## config.mk

```make
export PLATFORM = asap7
export DESIGN_NAME = make_a_close_to_b_sequencer
export DESIGN_NICKNAME = d
export VERILOG_FILES = /design/src/rtl/make_a_close_to_b_sequencer.sv
export SDC_FILE = /design/constraint.sdc
export NUM_CORES = 1
export LEC_CHECK = 0
export ABC_AREA = 1
export ABC_CLOCK_PERIOD_IN_PS = 293
export BUFFER_PORTS_ARGS = -buffer_cell BUFx2_ASAP7_75t_R
export CAP_MARGIN = 20
export CORE_UTILIZATION = 55
export CORNER = BC
export CTS_CLUSTER_DIAMETER = 30
export DETAILED_ROUTE_END_ITERATION = 10
export GPL_ROUTABILITY_DRIVEN = 1
export HOLD_SLACK_MARGIN = 15.0
export PLACE_DENSITY_LB_ADDON = 0.25
export SLEW_MARGIN = 25
export SYNTH_ARGS = -nofsm -noshare
export SYNTH_HDL_FRONTEND = slang
export SYNTH_SLANG_ARGS = --single-unit
```

## constraint.sdc

```tcl
# times in ps, capacitances in fF
create_clock -name Clk -period 293 [get_ports Clk]
set_input_delay 58.6 -clock Clk [delete_from_list [all_inputs] [get_ports Clk]]
set_output_delay 58.6 -clock Clk [all_outputs]
set_load 1 [all_outputs]
```

## src/rtl/make_a_close_to_b_sequencer.sv

```systemverilog
// ============================================================================
// Module   : make_a_close_to_b_sequencer
// Purpose  : Runs a table of (Ain, Bin) tests through a make_A_close_to_B core
//            via its Start/Qd/Ack handshake, reporting A, Flag and clock count.
// Revision : 1.0 - initial release
// ============================================================================
`default_nettype none

module make_a_close_to_b_sequencer #(
    parameter int WIDTH   = 12,
    parameter int DEPTH   = 8,
    parameter int AW      = 3,
    parameter int CNT_W   = 16,
    parameter int TIMEOUT = 1000
) (
    input  logic             Clk,
    input  logic             Reset,
    input  logic             Wr_en,
    input  logic [AW-1:0]    Wr_addr,
    input  logic [WIDTH-1:0] Wr_Ain,
    input  logic [WIDTH-1:0] Wr_Bin,
    input  logic [AW:0]      Num_tests,
    input  logic             Go,
    input  logic             Qi,
    input  logic             Qd,
    input  logic [WIDTH-1:0] A_in,
    input  logic             Flag_in,
    output logic [WIDTH-1:0] Ain_out,
    output logic [WIDTH-1:0] Bin_out,
    output logic             Start,
    output logic             Ack,
    output logic             Res_valid,
    output logic [AW-1:0]    Res_index,
    output logic [WIDTH-1:0] Res_A,
    output logic             Res_Flag,
    output logic [CNT_W-1:0] Res_clocks,
    output logic             Busy,
    output logic             All_done,
    output logic             Err
);

    typedef enum logic [2:0] {
        S_IDLE  = 3'd0,
        S_SETUP = 3'd1,
        S_START = 3'd2,
        S_WAIT  = 3'd3,
        S_ACK   = 3'd4,
        S_FIN   = 3'd5
    } state_t;

    localparam logic [CNT_W-1:0] c_timeout = CNT_W'(TIMEOUT);
    localparam logic [AW:0]      c_depth   = (AW+1)'(DEPTH);

    state_t             state_q, state_d;
    logic [AW-1:0]      idx_q, idx_d;
    logic [AW:0]        n_q, n_d;
    logic [CNT_W-1:0]   cnt_q, cnt_d;
    logic [WIDTH-1:0]   ain_q, ain_d, bin_q, bin_d;
    logic               res_valid_q, res_valid_d;
    logic [AW-1:0]      res_index_q, res_index_d;
    logic [WIDTH-1:0]   res_a_q, res_a_d;
    logic               res_flag_q, res_flag_d;
    logic [CNT_W-1:0]   res_clocks_q, res_clocks_d;
    logic               all_done_q, all_done_d;
    logic               err_q, err_d;

    logic [WIDTH-1:0]   tbl_a [DEPTH];
    logic [WIDTH-1:0]   tbl_b [DEPTH];

    logic               w_wr_ok;
    logic               w_load_ops;
    logic [AW:0]        w_n_clamp;
    logic [CNT_W-1:0]   w_cnt_inc;

    assign w_wr_ok   = Reset && Wr_en && (state_q == S_IDLE || state_q == S_FIN);
    assign w_n_clamp = (Num_tests > c_depth) ? c_depth : Num_tests;
    assign w_cnt_inc = (cnt_q == '1) ? cnt_q : cnt_q + CNT_W'(1);

    // Operand table is deliberately left out of reset so a run can be repeated
    always_ff @(posedge Clk) begin
        if (w_wr_ok) begin
            tbl_a[Wr_addr] <= Wr_Ain;
            tbl_b[Wr_addr] <= Wr_Bin;
        end
    end

    always_comb begin
        state_d      = state_q;
        idx_d        = idx_q;
        n_d          = n_q;
        cnt_d        = cnt_q;
        ain_d        = ain_q;
        bin_d        = bin_q;
        res_valid_d  = 1'b0;
        res_index_d  = res_index_q;
        res_a_d      = res_a_q;
        res_flag_d   = res_flag_q;
        res_clocks_d = res_clocks_q;
        all_done_d   = all_done_q;
        err_d        = err_q;
        w_load_ops   = 1'b0;

        case (state_q)
            S_IDLE, S_FIN: begin
                if (Go) begin
                    err_d = 1'b0;
                    idx_d = '0;
                    n_d   = w_n_clamp;
                    if (w_n_clamp == '0) begin
                        state_d    = S_FIN;
                        all_done_d = 1'b1;
                    end else begin
                        state_d    = S_SETUP;
                        all_done_d = 1'b0;
                        w_load_ops = 1'b1;
                    end
                end
            end
            S_SETUP: begin
                if (Qi) begin
                    state_d = S_START;
                end
            end
            S_START: begin
                cnt_d   = '0;
                state_d = S_WAIT;
            end
            S_WAIT: begin
                cnt_d = w_cnt_inc;
                if (Qd) begin
                    res_valid_d  = 1'b1;
                    res_index_d  = idx_q;
                    res_a_d      = A_in;
                    res_flag_d   = Flag_in;
                    res_clocks_d = w_cnt_inc;
                    state_d      = S_ACK;
                end else if (w_cnt_inc >= c_timeout) begin
                    err_d      = 1'b1;
                    all_done_d = 1'b1;
                    state_d    = S_FIN;
                end
            end
            S_ACK: begin
                if (({1'b0, idx_q} + (AW+1)'(1)) == n_q) begin
                    all_done_d = 1'b1;
                    state_d    = S_FIN;
                end else begin
                    idx_d      = idx_q + AW'(1);
                    state_d    = S_SETUP;
                    w_load_ops = 1'b1;
                end
            end
            default: state_d = S_IDLE;
        endcase

        // Operands are registered on entry to SETUP so they lead Start by a clock
        if (w_load_ops) begin
            ain_d = tbl_a[idx_d];
            bin_d = tbl_b[idx_d];
        end
    end

    always_ff @(posedge Clk) begin
        if (!Reset) begin
            state_q      <= S_IDLE;
            idx_q        <= '0;
            n_q          <= '0;
            cnt_q        <= '0;
            ain_q        <= '0;
            bin_q        <= '0;
            res_valid_q  <= 1'b0;
            res_index_q  <= '0;
            res_a_q      <= '0;
            res_flag_q   <= 1'b0;
            res_clocks_q <= '0;
            all_done_q   <= 1'b0;
            err_q        <= 1'b0;
        end else begin
            state_q      <= state_d;
            idx_q        <= idx_d;
            n_q          <= n_d;
            cnt_q        <= cnt_d;
            ain_q        <= ain_d;
            bin_q        <= bin_d;
            res_valid_q  <= res_valid_d;
            res_index_q  <= res_index_d;
            res_a_q      <= res_a_d;
            res_flag_q   <= res_flag_d;
            res_clocks_q <= res_clocks_d;
            all_done_q   <= all_done_d;
            err_q        <= err_d;
        end
    end

    assign Ain_out    = ain_q;
    assign Bin_out    = bin_q;
    assign Start      = (state_q == S_START);
    assign Ack        = (state_q == S_ACK);
    assign Busy       = (state_q == S_SETUP) || (state_q == S_START) ||
                        (state_q == S_WAIT)  || (state_q == S_ACK);
    assign Res_valid  = res_valid_q;
    assign Res_index  = res_index_q;
    assign Res_A      = res_a_q;
    assign Res_Flag   = res_flag_q;
    assign Res_clocks = res_clocks_q;
    assign All_done   = all_done_q;
    assign Err        = err_q;

endmodule

`default_nettype wire

```

## asap7_excerpts/config.mk

```make
# Some lines of asap7/config.mk
# The design's config.mk overrides what is set with ?=.
export DONT_USE_CELLS          = *x1p*_ASAP7* *xp*_ASAP7*
export DONT_USE_CELLS          += SDF* ICG*
export IO_PLACER_H             ?= M4
export IO_PLACER_V             ?= M5
export PLACE_DENSITY ?= 0.60
export MIN_ROUTING_LAYER       ?= M2
export MIN_CLK_ROUTING_LAYER   ?= M4
export MAX_ROUTING_LAYER       ?= M7
```

## asap7_excerpts/tech.lef

```lef
# Some lines of asap7/lef/asap7_tech_1x_201209.lef
LAYER M1
  TYPE ROUTING ;
  DIRECTION VERTICAL ;
  PITCH 0.036 ;
  WIDTH 0.018 ;
END M1
LAYER M2
  TYPE ROUTING ;
  DIRECTION HORIZONTAL ;
  WIDTH 0.018 ;
  PITCH 0.045 0.036 ;
END M2
LAYER M3
  TYPE ROUTING ;
  DIRECTION VERTICAL ;
  PITCH 0.036 ;
  WIDTH 0.018 ;
END M3
LAYER M4
  TYPE ROUTING ;
  DIRECTION HORIZONTAL ;
  PITCH 0.048 ;
  WIDTH 0.024 ;
END M4
LAYER M5
  TYPE ROUTING ;
  DIRECTION VERTICAL ;
  PITCH 0.048 ;
  WIDTH 0.024 ;
END M5
LAYER M6
  TYPE ROUTING ;
  DIRECTION HORIZONTAL ;
  PITCH 0.064 ;
  WIDTH 0.032 ;
END M6
LAYER M7
  TYPE ROUTING ;
  DIRECTION VERTICAL ;
  PITCH 0.064 ;
  WIDTH 0.032 ;
  TYPE ROUTING ;
  DIRECTION VERTICAL ;
END M7
# Some lines of asap7/lef/asap7sc7p5t_28_R_1x_220121a.lef
SITE asap7sc7p5t
  CLASS CORE ;
  SIZE 0.054 BY 0.270 ;
END asap7sc7p5t
```

## asap7_excerpts/setRC.tcl

```tcl
# Some lines of asap7/setRC.tcl
# kohm/um and fF/um, for estimates until the routed wires are extracted.
set_layer_rc -layer M2 -resistance 4.62311E-02 -capacitance 1.84542E-01
set_layer_rc -layer M3 -resistance 3.63251E-02 -capacitance 1.53955E-01
set_layer_rc -layer M4 -resistance 2.03083E-02 -capacitance 1.89434E-01
set_layer_rc -layer M5 -resistance 1.93005E-02 -capacitance 1.71593E-01
set_layer_rc -layer M6 -resistance 1.18619E-02 -capacitance 1.76146E-01
set_layer_rc -layer M7 -resistance 1.25311E-02 -capacitance 1.47030E-01
set_wire_rc -signal -resistance 3.23151E-02 -capacitance 1.73323E-01
set_wire_rc -clock -resistance 5.13971E-02 -capacitance 1.44549E-01
```

## asap7_excerpts/cells.lib

```liberty
/* An excerpt, not the whole library; the values are those that the flow read. It holds, for a
   selection of cell families, the type with the most total area after synthesis. Some cells of the
   worst setup path after layout are included. Delay tables are given for some arcs of that path.
   The other tables are samples, cut to their first index points. All files have the units and
   conditions of the first. Other cells, attributes and tables are omitted. */
/* asap7/lib/NLDM/asap7sc7p5t_AO_RVT_FF_nldm_211120.lib.gz */
library (asap7sc7p5t_AO_RVT_FF_nldm_211120) {
  delay_model : table_lookup;
  capacitive_load_unit (1,ff);
  leakage_power_unit : "1pW";
  time_unit : "1ps";
  voltage_unit : "1V";
  nom_temperature : 0;
  nom_voltage : 0.77;
  operating_conditions (PVT_0P77V_0C) {
    process : 1;
    temperature : 0;
    voltage : 0.77;
  }
  cell (AOI21x1_ASAP7_75t_R) {
    area : 0.11664;
    leakage_power () {
      value : 80.7926;
    }
    pin (Y) {
      direction : output;
      function : "(!A1 * !B) + (!A2 * !B)";
      max_capacitance : 23.04;
    }
    pin (A1) {
      direction : input;
      capacitance : 1.23979;
    }
    pin (A2) {
      direction : input;
      capacitance : 1.08977;
    }
    pin (B) {
      direction : input;
      capacitance : 1.24162;
    }
  }
}
/* asap7/lib/NLDM/asap7sc7p5t_INVBUF_RVT_FF_nldm_220122.lib.gz */
library (asap7sc7p5t_INVBUF_RVT_FF_nldm_211120) {
  lu_table_template (delay_template_7x7_x1) {
    variable_1 : input_net_transition;
    variable_2 : total_output_net_capacitance;
  }
  cell (INVx1_ASAP7_75t_R) {
    area : 0.04374;
    pin (Y) {
      direction : output;
      function : "!A";
      max_capacitance : 46.08;
      timing () {
        related_pin : "A";
        timing_sense : negative_unate;
        timing_type : combinational;
        cell_rise (delay_template_7x7_x1) {
          index_1 ("5, 10, 20, 40, 80, 160, 320");
          index_2 ("0.72, 1.44, 2.88, 5.76, 11.52, 23.04, 46.08");
          values ( \
            "5.14806, 7.10554, 10.9386, 18.4988, 33.611, 63.8098, 124.057", \
            "6.61307, 8.77241, 12.5882, 20.1878, 35.2695, 65.3812, 125.717", \
            "8.68634, 11.5546, 16.0743, 23.6779, 38.7117, 68.7532, 129.057", \
            "11.5826, 15.3862, 21.4407, 30.6086, 45.8807, 76.0423, 136.01", \
            "15.5679, 20.7902, 28.861, 41.2033, 59.6935, 89.9615, 149.886", \
            "21.3729, 28.3053, 39.0587, 55.8996, 80.5968, 117.616, 178.899", \
            "30.1036, 39.2435, 53.6985, 75.924, 109.691, 159.007, 233.942" \
          );
        }
      }
    }
    pin (A) {
      direction : input;
      capacitance : 0.683716;
    }
  }
}
/* asap7/lib/NLDM/asap7sc7p5t_OA_RVT_FF_nldm_211120.lib.gz */
library (asap7sc7p5t_OA_RVT_FF_nldm_211120) {
  cell (OA21x2_ASAP7_75t_R) {
    area : 0.10206;
    leakage_power () {
      value : 118.393;
    }
    pin (Y) {
      direction : output;
      function : "(A1 * B) + (A2 * B)";
      max_capacitance : 92.16;
    }
    pin (A1) {
      direction : input;
      capacitance : 0.618357;
    }
    pin (A2) {
      direction : input;
      capacitance : 0.64849;
    }
    pin (B) {
      direction : input;
      capacitance : 0.636321;
    }
  }
}
/* asap7/lib/NLDM/asap7sc7p5t_SIMPLE_RVT_FF_nldm_211120.lib.gz */
library (asap7sc7p5t_SIMPLE_RVT_FF_nldm_250407) {
  lu_table_template (delay_template_7x7) {
    variable_1 : input_net_transition;
    variable_2 : total_output_net_capacitance;
  }
  cell (NAND2x1_ASAP7_75t_R) {
    area : 0.08748;
    cell_leakage_power : 73.0228;
    leakage_power () {
      value : 73.0228;
    }
    pin (Y) {
      direction : output;
      function : "(!A) + (!B)";
      max_capacitance : 46.08;
    }
    pin (A) {
      direction : input;
      capacitance : 1.07898;
    }
    pin (B) {
      direction : input;
      capacitance : 1.08055;
    }
  }
  cell (NAND3x1_ASAP7_75t_R) {
    area : 0.16038;
    pin (Y) {
      direction : output;
      function : "(!A) + (!B) + (!C)";
      max_capacitance : 46.08;
      timing () {
        related_pin : "C";
        timing_sense : negative_unate;
        timing_type : combinational;
        cell_rise (delay_template_7x7) {
          index_1 ("5, 10, 20, 40, 80, 160, 320");
          index_2 ("0.72, 1.44, 2.88, 5.76, 11.52, 23.04, 46.08");
          values ( \
            "10.8829, 12.9302, 16.903, 24.6576, 39.9629, 70.4308, 131.238", \
            "12.5021, 14.5585, 18.5541, 26.3416, 41.675, 72.1383, 132.94", \
            "15.8824, 17.9823, 21.9882, 29.7872, 45.1398, 75.6338, 136.461", \
            "21.3146, 23.981, 28.7165, 36.8085, 52.1741, 82.6925, 143.536", \
            "29.3303, 32.8168, 38.9206, 49.321, 66.3438, 96.8911, 157.764", \
            "41.6878, 46.1812, 53.8823, 67.5979, 89.7058, 125.17, 186.273", \
            "61.5529, 67.1252, 77.2317, 94.8229, 123.673, 170.141, 242.451" \
          );
        }
      }
    }
    pin (A) {
      direction : input;
      capacitance : 1.42068;
    }
    pin (B) {
      direction : input;
      capacitance : 1.38196;
    }
    pin (C) {
      direction : input;
      capacitance : 1.33341;
    }
  }
  cell (NOR2x1_ASAP7_75t_R) {
    area : 0.08748;
    cell_leakage_power : 45.8729;
    leakage_power () {
      value : 45.8729;
    }
    pin (Y) {
      direction : output;
      function : "(!A * !B)";
      max_capacitance : 46.08;
    }
    pin (A) {
      direction : input;
      capacitance : 1.08944;
    }
    pin (B) {
      direction : input;
      capacitance : 1.10419;
    }
  }
}
/* asap7/lib/NLDM/asap7sc7p5t_SEQ_RVT_FF_nldm_220123.lib */
library (asap7sc7p5t_SEQ_RVT_FF_nldm_220123) {
  lu_table_template (delay_template_7x7) {
    variable_1 : input_net_transition;
    variable_2 : total_output_net_capacitance;
  }
  power_lut_template (passive_power_template_7x1) {
    variable_1 : input_transition_time;
  }
  cell (DFFHQNx1_ASAP7_75t_R) {
    area : 0.2916;
    leakage_power () {
      value : 150.698;
    }
    pin (QN) {
      direction : output;
      function : "IQN";
      max_capacitance : 46.08;
      timing () {
        related_pin : "CLK";
        timing_sense : non_unate;
        timing_type : rising_edge;
        cell_fall (delay_template_7x7) {
          index_1 ("5, 10, 20, 40, 80, 160, 320");
          index_2 ("0.72, 1.44, 2.88, 5.76, 11.52, 23.04, 46.08");
          values ( \
            "32.221, 35.789, 41.5655, 50.4255, 65.2031, 92.4605, 145.878", \
            "33.746, 37.3171, 43.095, 51.954, 66.7169, 93.9906, 147.409", \
            "36.461, 40.0331, 45.8049, 54.6668, 69.46, 96.7046, 150.123", \
            "40.3932, 43.9543, 49.7248, 58.5865, 73.3693, 100.627, 154.045", \
            "45.564, 49.1282, 54.8955, 63.7651, 78.5317, 105.809, 159.231", \
            "52.3004, 55.8437, 61.6145, 70.4879, 85.2735, 112.537, 165.966", \
            "60.604, 64.1543, 69.9242, 78.7897, 93.5819, 120.861, 174.31" \
          );
        }
      }
    }
    pin (CLK) {
      direction : input;
      capacitance : 0.52201;
      internal_power () {
        when : "(!D * !QN)";
        fall_power (passive_power_template_7x1) {
          index_1 ("5, 10");
          values ( \
            "0.729938, 0.724046" \
          );
        }
      }
    }
    pin (D) {
      direction : input;
      capacitance : 0.62135;
    }
    ff (IQN,IQNN) {
      clocked_on : "CLK";
      next_state : "!D";
    }
  }
}
```

# --- Yosys cells after proc, flatten, opt, wreduce, memory -nomap -nowiden ---
# Memory sizes are Yosys's and may differ from the RTL's. A register that Yosys moved wholly into a read port is not among the register bits.
# Cells that the tools add are included.
word_totals:
  reg_bits: 61
  ram_bits: 192
  inputBits: 50
  word_cells: 79
  n_memories: 2
classes:
  addsub: 3
  magnitude_cmp: 2
  n_eq_ne: 13
  muxes: 28
  reduce_logical: 20
mem_list:
  columns: ["name", "words", "width", "read_ports", "rd_clocked_by_memory_dff", "wr", "line_no", "text"]
  rows:
  - ["tbl_a", 8, 12, 1, 1, 1, "67", "logic [WIDTH-1:0] tbl_a [DEPTH];"]
  - ["tbl_b", 8, 12, 1, 1, 1, "68", "logic [WIDTH-1:0] tbl_b [DEPTH];"]
op_table:
  columns: ["op", "n"]
  rows:
  - ["$pmux W16 S2", 1]
  - ["$mux W3", 8]
  - ["$add A16 B1 Y16 const B", 1]
  - ["$eq A16 B16 Y1 const B", 1]
  - ["$ge A16 B10 Y1 const B", 1]
  - ["$mux W16", 1]
  - ["$pmux W3 S5", 1]
  - ["$mux W1", 12]
  - ["$ne A2 B2 Y1 const B", 4]
  - ["$eq A3 B2 Y1 const B", 2]
  - ["$eq A3 B3 Y1 const B", 2]
  - ["$pmux W3 S2", 1]
  - ["$reduce_and A2 Y1", 3]
  - ["$reduce_and A5 Y1", 1]
  - ["$add A3 B1 Y4 const B", 1]
  - ["$eq A4 B4 Y1", 1]
  - ["$gt A4 B4 Y1 const B", 1]
  - ["$logic_not A4 Y1", 1]
  - ["$logic_or A1 B1 Y1", 4]
  - ["$mux W4", 1]
  - ["$pmux W1 S2", 2]
  - ["$reduce_and A4 Y1", 1]
  - ["$reduce_bool A2 Y1", 2]
  - ["$add A3 B1 Y3 const B", 1]
  - ["10 further kinds", 12]

# --- Longest topological paths before layout ---
depth:
  depth_word: 6
  ltp_mapped: 15

# --- Worst setup path after synthesis ---
# No wires, ideal clock.
synth_timing:
  kind: "register to register"
  start: "register cnt_q[8]"
  end: "register state_q[0]"
  setup_time_ps: 14.3
  arrival_ps: 266.0
  required_ps: 278.7
  path_slack_ps: 12.6
  path_stages_with_launch: 14
  path_buffers: 0
  cell_sequence: "DFFHQNx1 > NOR2x1 > AND2x2 > NAND2x1 > INVx1 > NAND2x1 > INVx1 > AOI21x1 > NOR2x1 > NAND2x1 > NAND3x1 > INVx1 > OAI21x1 > AOI21x1"
synth_between:
  elab_chain_len: 5
synth_lines:
  columns: ["item", "line_no", "text"]
  rows:
  - ["from (decl)", "57", "logic [CNT_W-1:0] cnt_q, cnt_d;"]
  - ["from (signal assigned)", "182", "cnt_q <= cnt_d;"]
  - ["$add A16 B1 Y16 or $eq A16 B16 Y1 (tied branches)", "77", "assign w_cnt_inc = (cnt_q == '1) ? cnt_q : cnt_q + CNT_W'(1);"]
  - ["$mux W16 *", "77", null]
  - ["$ge A16 B10 Y1 *", "137", "end else if (w_cnt_inc >= c_timeout) begin"]
  - ["$ne A3 B3 Y1 (no source line) *", null, null]
  - ["$reduce_and A3 Y1 (no source line) *", null, null]
  - ["to (signal assigned)", "179", "state_q <= state_d;"]
  - ["to (decl)", "54", "state_t state_q, state_d;"]
# Mark *: on every way between the ends. The rest lies on a longest branch, timed or not.
# A chain may end at the register's enable or synchronous reset.

# --- Final worst setup path ---
layout_timing:
  start: "register state_q[1]"
  end: "output Busy"
layout_between:
  elab_chain_len: 4
layout_lines:
  columns: ["item", "line_no", "text"]
  rows:
  - ["$eq A3 B1 Y1 or $eq A3 B2 Y1 (tied branches)", "199", "assign Busy = (state_q == S_SETUP) || (state_q == S_START) ||"]
  - ["$logic_or A1 B1 Y1 (2 in a row)", "199", null]
  - ["$logic_or A1 B1 Y1 *", "200", "(state_q == S_WAIT) || (state_q == S_ACK);"]
  - ["to (decl)", "37", "output logic Busy,"]
# Marked as above.

# --- Use of the excerpt's cells after synthesis ---
synth_cells_by_type:
  columns: ["lib_cell", "n", "total_area_um2"]
  rows:
  - ["DFFHQNx1", 277, 80.773]
  - ["NAND2x1", 290, 25.369]
  - ["AOI21x1", 140, 16.330]
  - ["OA21x2", 151, 15.411]
  - ["NOR2x1", 142, 12.422]
  - ["INVx1", 224, 9.798]
  - ["NAND3x1", 34, 5.453]
  - ["other types (23)", 413, 38.477]
  - ["total", 1671, 204.033]

# --- Worst setup path after layout, arc by arc ---
# With extracted wires. A load is pins plus wire; the timer also models wire resistance, so a delay can differ from the table's value at that load.
layout_launch:
  kind: "register to output"
  launch_clock_arrival_ps: 71.4
layout_path_arcs:
  columns: ["lib_cell", "pins", "edges", "wire_delay_in_ps", "input_slew_ps", "fanout", "load_cap_fF", "arc_delay_ps", "t_out_ps"]
  rows:
  - ["DFFHQNx1", "CLK to QN", "rise to fall", 0.0, 11.3, 5, 4.07, 46.9, 118.3]
  - ["INVx1", "A to Y", "fall to rise", 0.3, 31.7, 4, 3.35, 20.5, 139.2]
  - ["AND3x1", "B to Y", "rise to rise", 0.2, 27.3, 2, 1.51, 23.4, 162.8]
  - ["INVx1", "A to Y", "rise to fall", 0.1, 14.2, 5, 6.32, 20.3, 183.2]
  - ["NAND3x1", "C to Y", "fall to rise", 0.5, 35.0, 1, 0.91, 20.6, 204.3]
  - ["BUFx2", "A to Y", "rise to rise", 0.1, 21.0, 1, 1.42, 17.2, 221.6]
layout_capture:
  arrival_ps: 221.7
  required_ps: 234.4
  path_slack_ps: 12.7

==> results.sh <==
export IMPL_status="finished, final reports clean"
export IMPL_die_area_um2=452
export IMPL_report_power_total_mw=6.23
export IMPL_globalplace_congestion=0.565
export IMPL_detail_route_vias_per_cell=7.02
export IMPL_cts_tree="done"
export IMPL_power_ir_vdd_worst_mv=5.86
export IMPL_hp_class="primary input to register"
export IMPL_drive_above_1_share_pct=27.5
export IMPL_final_min_period_over_clock_period_pct=95.7
export IMPL_fin_setup_tns_ps=0
export IMPL_unique_masters_post_synth=30
export IMPL_worstPathRequired_ps=234
export IMPL_cp_start_kind="register"
export IMPL_regToRegEndpoint="Ain_out[8]$_SDFFE_PN0P_"
export IMPL_comb_power_share_pct=33.7
export IMPL_min_from="Wr_Ain[8]"
export IMPL_hold_viol_final=0
export IMPL_n_fill_cell=1968
export IMPL_total_power_density_per_cell_area_nw_per_um2=27000
export IMPL_ant_nets=0
export IMPL_clk_pwr_share_pct=20.4
export IMPL_timing_final_max_slew_violations=0
export IMPL_worst_r2r_setup_slack_ps=15
export IMPL_finalSetupViolations=0
export IMPL_worstHoldEndpoint="tbl_a[3][8]$_DFFE_PP_"
export IMPL_synth_avg_cell_area_um2=0.122
export IMPL_clock_tree_buffer_depth=3
export IMPL_largest_fanout_on_the_critical_path=5
export IMPL_power_internal_mw=4.29
export IMPL_timing_setup_critical_path_class="register to output pin"
export IMPL_tritoncts_num_buffers=34
export IMPL_grt_pass1_wl_mm=6.65
export IMPL_cts_htree_levels=2
export IMPL_placementRows=71
export IMPL_timing_max_slew_rel_slack_pct=73.8
export IMPL_die_width_um=21.3
export IMPL_tightestPinTransition_ps=83.9
export IMPL_critical_path_reg2reg_startpoint="idx_q[1]$_SDFF_PN0_"
export IMPL_switching_share_pct=31.2
export IMPL_floorplan_die_height_um=21.3
export IMPL_via_count_of_the_first_global_routing_pass=13139
export IMPL_detailroute_via_count=14199
export IMPL_synth_main_ff_cell="DFFHQNx1_ASAP7_75t_R"
export IMPL_dr_first_iter_drc_count=206
export IMPL_m3RoutedLength_mm=2.00
export IMPL_clkSinkCount=277
export IMPL_global_route_overflow_total=0
export IMPL_final_period_minus_worst_setup_slack_ps=280
export IMPL_p_leak_nw=146
export IMPL_floorplan_core_area_um2=369
export IMPL_rsz0062_at_grt="false"
export IMPL_grtUsageTotal_pct=11.2
export IMPL_dpl_hpwl_mm=2.85
export IMPL_cells_after_synth=1671
export IMPL_detail_route_drc_violations=0
export IMPL_cp_end_kind="output pin"
export IMPL_num_io_pins=112
export IMPL_num_antenna_cells=0
export IMPL_flip_flop_and_latch_count_after_synthesis=277
export IMPL_synth_seq_area_share_pct=39.6
export IMPL_final_net_count=1912
export IMPL_initial_core_utilization_pct=55.4
export IMPL_share_seq_of_total_power_pct=45.9
export IMPL_timing_clock_skew_ps=4.75
export IMPL_drv_max_cap_violation_count=0
export IMPL_clk_latency_ps=73
export IMPL_ys_warn_count=1
export IMPL_grt_max_degree=45
export IMPL_synthArstFlopShare_pct=0
export IMPL_cp_arrival_ps=222
export IMPL_postRouteWirelength_mm=4.19
export IMPL_synth_cell_area_um2=204
export IMPL_detail_route_wl_per_cell_um=2.07
export IMPL_drt_pass1_iter_count=6
export IMPL_flow_area_growth_from_synthesis_pct=13.0
export IMPL_cts_reportedPaths_clkPinSlew_ps=12
export IMPL_fmaxAchievable_ghz=3.57
export IMPL_syn_nets=1721
export IMPL_wl_m2_mm=1.70
export IMPL_p_switching_mw=1.95
export IMPL_worst_r2r_cell_count=11
export IMPL_timing_hold_worst_path_depth=3
export IMPL_placement_io_buffers=111
export IMPL_clock_root_buffer="BUFx4_ASAP7_75t_R"
export IMPL_length_of_routed_m4_wiring_um=384
-- layout by cell type (no fill, tap or decap), types with 2 or more instances in the layout --
| master | n |
|---|---|
| BUFx3_ASAP7_75t_R | 47 |
| BUFx4f_ASAP7_75t_R | 6 |
| AND2x2_ASAP7_75t_R | 24 |
| AOI211x1_ASAP7_75t_R | 3 |
| AND4x1_ASAP7_75t_R | 5 |
| OAI22x1_ASAP7_75t_R | 5 |
| DFFHQNx2_ASAP7_75t_R | 3 |
| AOI21x1_ASAP7_75t_R | 140 |
| OR2x2_ASAP7_75t_R | 2 |
| BUFx24_ASAP7_75t_R | 2 |
| OA21x2_ASAP7_75t_R | 151 |
| NAND3x1_ASAP7_75t_R | 34 |
| BUFx4_ASAP7_75t_R | 5 |
| AO21x1_ASAP7_75t_R | 165 |
| NOR2x1_ASAP7_75t_R | 141 |
| INVx2_ASAP7_75t_R | 4 |
| AND3x1_ASAP7_75t_R | 10 |
| BUFx2_ASAP7_75t_R | 199 |
| XOR2x2_ASAP7_75t_R | 5 |
| OAI21x1_ASAP7_75t_R | 65 |
| INVx1_ASAP7_75t_R | 223 |
| NAND2x2_ASAP7_75t_R | 2 |
| BUFx8_ASAP7_75t_R | 30 |
| OR4x1_ASAP7_75t_R | 2 |
| DFFHQNx1_ASAP7_75t_R | 274 |
| BUFx6f_ASAP7_75t_R | 25 |
| AO22x1_ASAP7_75t_R | 3 |
| OA211x2_ASAP7_75t_R | 6 |
| NAND2x1_ASAP7_75t_R | 290 |
| BUFx12_ASAP7_75t_R | 3 |
| XNOR2x2_ASAP7_75t_R | 2 |
-- routing by layer --
layer	global-route usage (%)	vias up	part of all wire (%)
M6	0	0	0
M2	27.3	7726	41
M5	2.59	0	2.4
M1	-	5700	-
M3	22.4	676	48
M7	0	-	0
M4	2.26	97	9.2
-- power groups by stage --
stage / sequential [mW] / combinational (mW) / clock (mW)
final: 2.86 / 2.10 / 1.27
after global routing: 2.89 / 2.20 / 1.33
after CTS: 2.86 / 2.10 / 1.28
after detailed placement: 2.91 / 2.06 / 0
after global placement: 2.91 / 2.05 / 0
after floorplan: 2.87 / 1.82 / 0
-- worst max-delay path by stage --
stage,start,cells past startpoint,to,slack [ps]
floorplan,cnt_q[8]$_SDFFE_PN0P_,13,state_q[0]$_SDFFE_PN0P_,13
global placement,idx_q[1]$_SDFF_PN0_,11,Bin_out[3]$_SDFFE_PN0P_,8
detailed placement,idx_q[0]$_SDFF_PN0_,13,Bin_out[4]$_SDFFE_PN0P_,3
CTS,idx_q[0]$_SDFF_PN0_,13,Ain_out[8]$_SDFFE_PN0P_,5
global route,state_q[1]$_SDFFE_PN0P_,5,Busy,2
finish,state_q[1]$_SDFFE_PN0P_,5,Busy,13
-- critical path, stage by stage (launching register included) --
cell,delay [ps]
DFFHQNx1_ASAP7_75t_R,47
INVx1_ASAP7_75t_R,21
AND3x1_ASAP7_75t_R,23
INVx1_ASAP7_75t_R,20
NAND3x1_ASAP7_75t_R,21
BUFx2_ASAP7_75t_R,17
-- cells by family (layout without fill, tap and decap cells) --
group / Yosys count / in the layout / synth area share (%)
buffers and inverters: 334 / 545 / 8.88
flip-flops: 277 / 277 / 39.6
AO/OA/AOI/OAI: 540 / 540 / 27.6
XOR/XNOR: 7 / 7 / 0.550
AND/OR/NAND/NOR: 513 / 513 / 23.4
-- cells in the mapped netlist, drive strengths merged, types with 2 or more instances --
cell type,n,area share [%]
NAND2,292,13
DFFHQN,277,40
INV,227,4.9
AO21,165,7.1
OA21,151,7.6
NOR2,142,6.1
AOI21,140,8.0
BUF,107,4.0
OAI21,65,3.7
NAND3,34,2.7
AND2,24,1.0
AND3,10,0.43
OA211,6,0.34
AND4,5,0.25
OAI22,5,0.36
XOR2,5,0.39
AO22,3,0.19
AOI211,3,0.26
OR2,2,0.086
OR4,2,0.10
XNOR2,2,0.16
-- metrics by stage --
| step | hold WS [ps] | cell area (um2) | setup slack (ps) | utilization (%) | cells |
|---|---|---|---|---|---|
| floorplan | 35.1 | 204 | 12.6 | - | 1671 |
| global placement | 36.7 | 216 | 8.17 | 58.5 | 1887 |
| detailed placement | 37.1 | 216 | 2.99 | 58.5 | 1887 |
| CTS | 15.1 | 230 | 4.95 | 62.3 | 2013 |
| global route | 15.3 | 231 | 1.90 | 62.5 | 2024 |
| finish | 20.7 | 231 | 12.7 | 62.5 | 2024 |
-- timing repair --
item                                   CTS  global route
endpoints found under the hold margin  112            27
setup buffers                            0             2
setup endpoints to repair                0            25
gates resized for setup                  0             4
hold buffers                            70             9
-- area by class of cell --
class                      count  area [um2]  area share, %
clock buffer                  55        8.69           3.77
clock inverter                 1      0.0729         0.0316
inverter                     227        9.99           4.33
multi-input combinational   1060         105           45.6
sequential                   277        80.8           35.1
tap                          142        4.14           1.80
timing repair buffer         262        21.6           9.37
-- state kept, by name (all words and copies together) (netlist names), 3 cells and up --
register / cells
Res_index: 3
cnt_q: 16
Res_A: 12
idx_q: 3
Res_clocks: 16
Bin_out: 12
tbl_a: 96
state_q: 3
tbl_b: 96
Ain_out: 12
n_q: 4
Note: power is estimated with default switching activity, not from simulation.
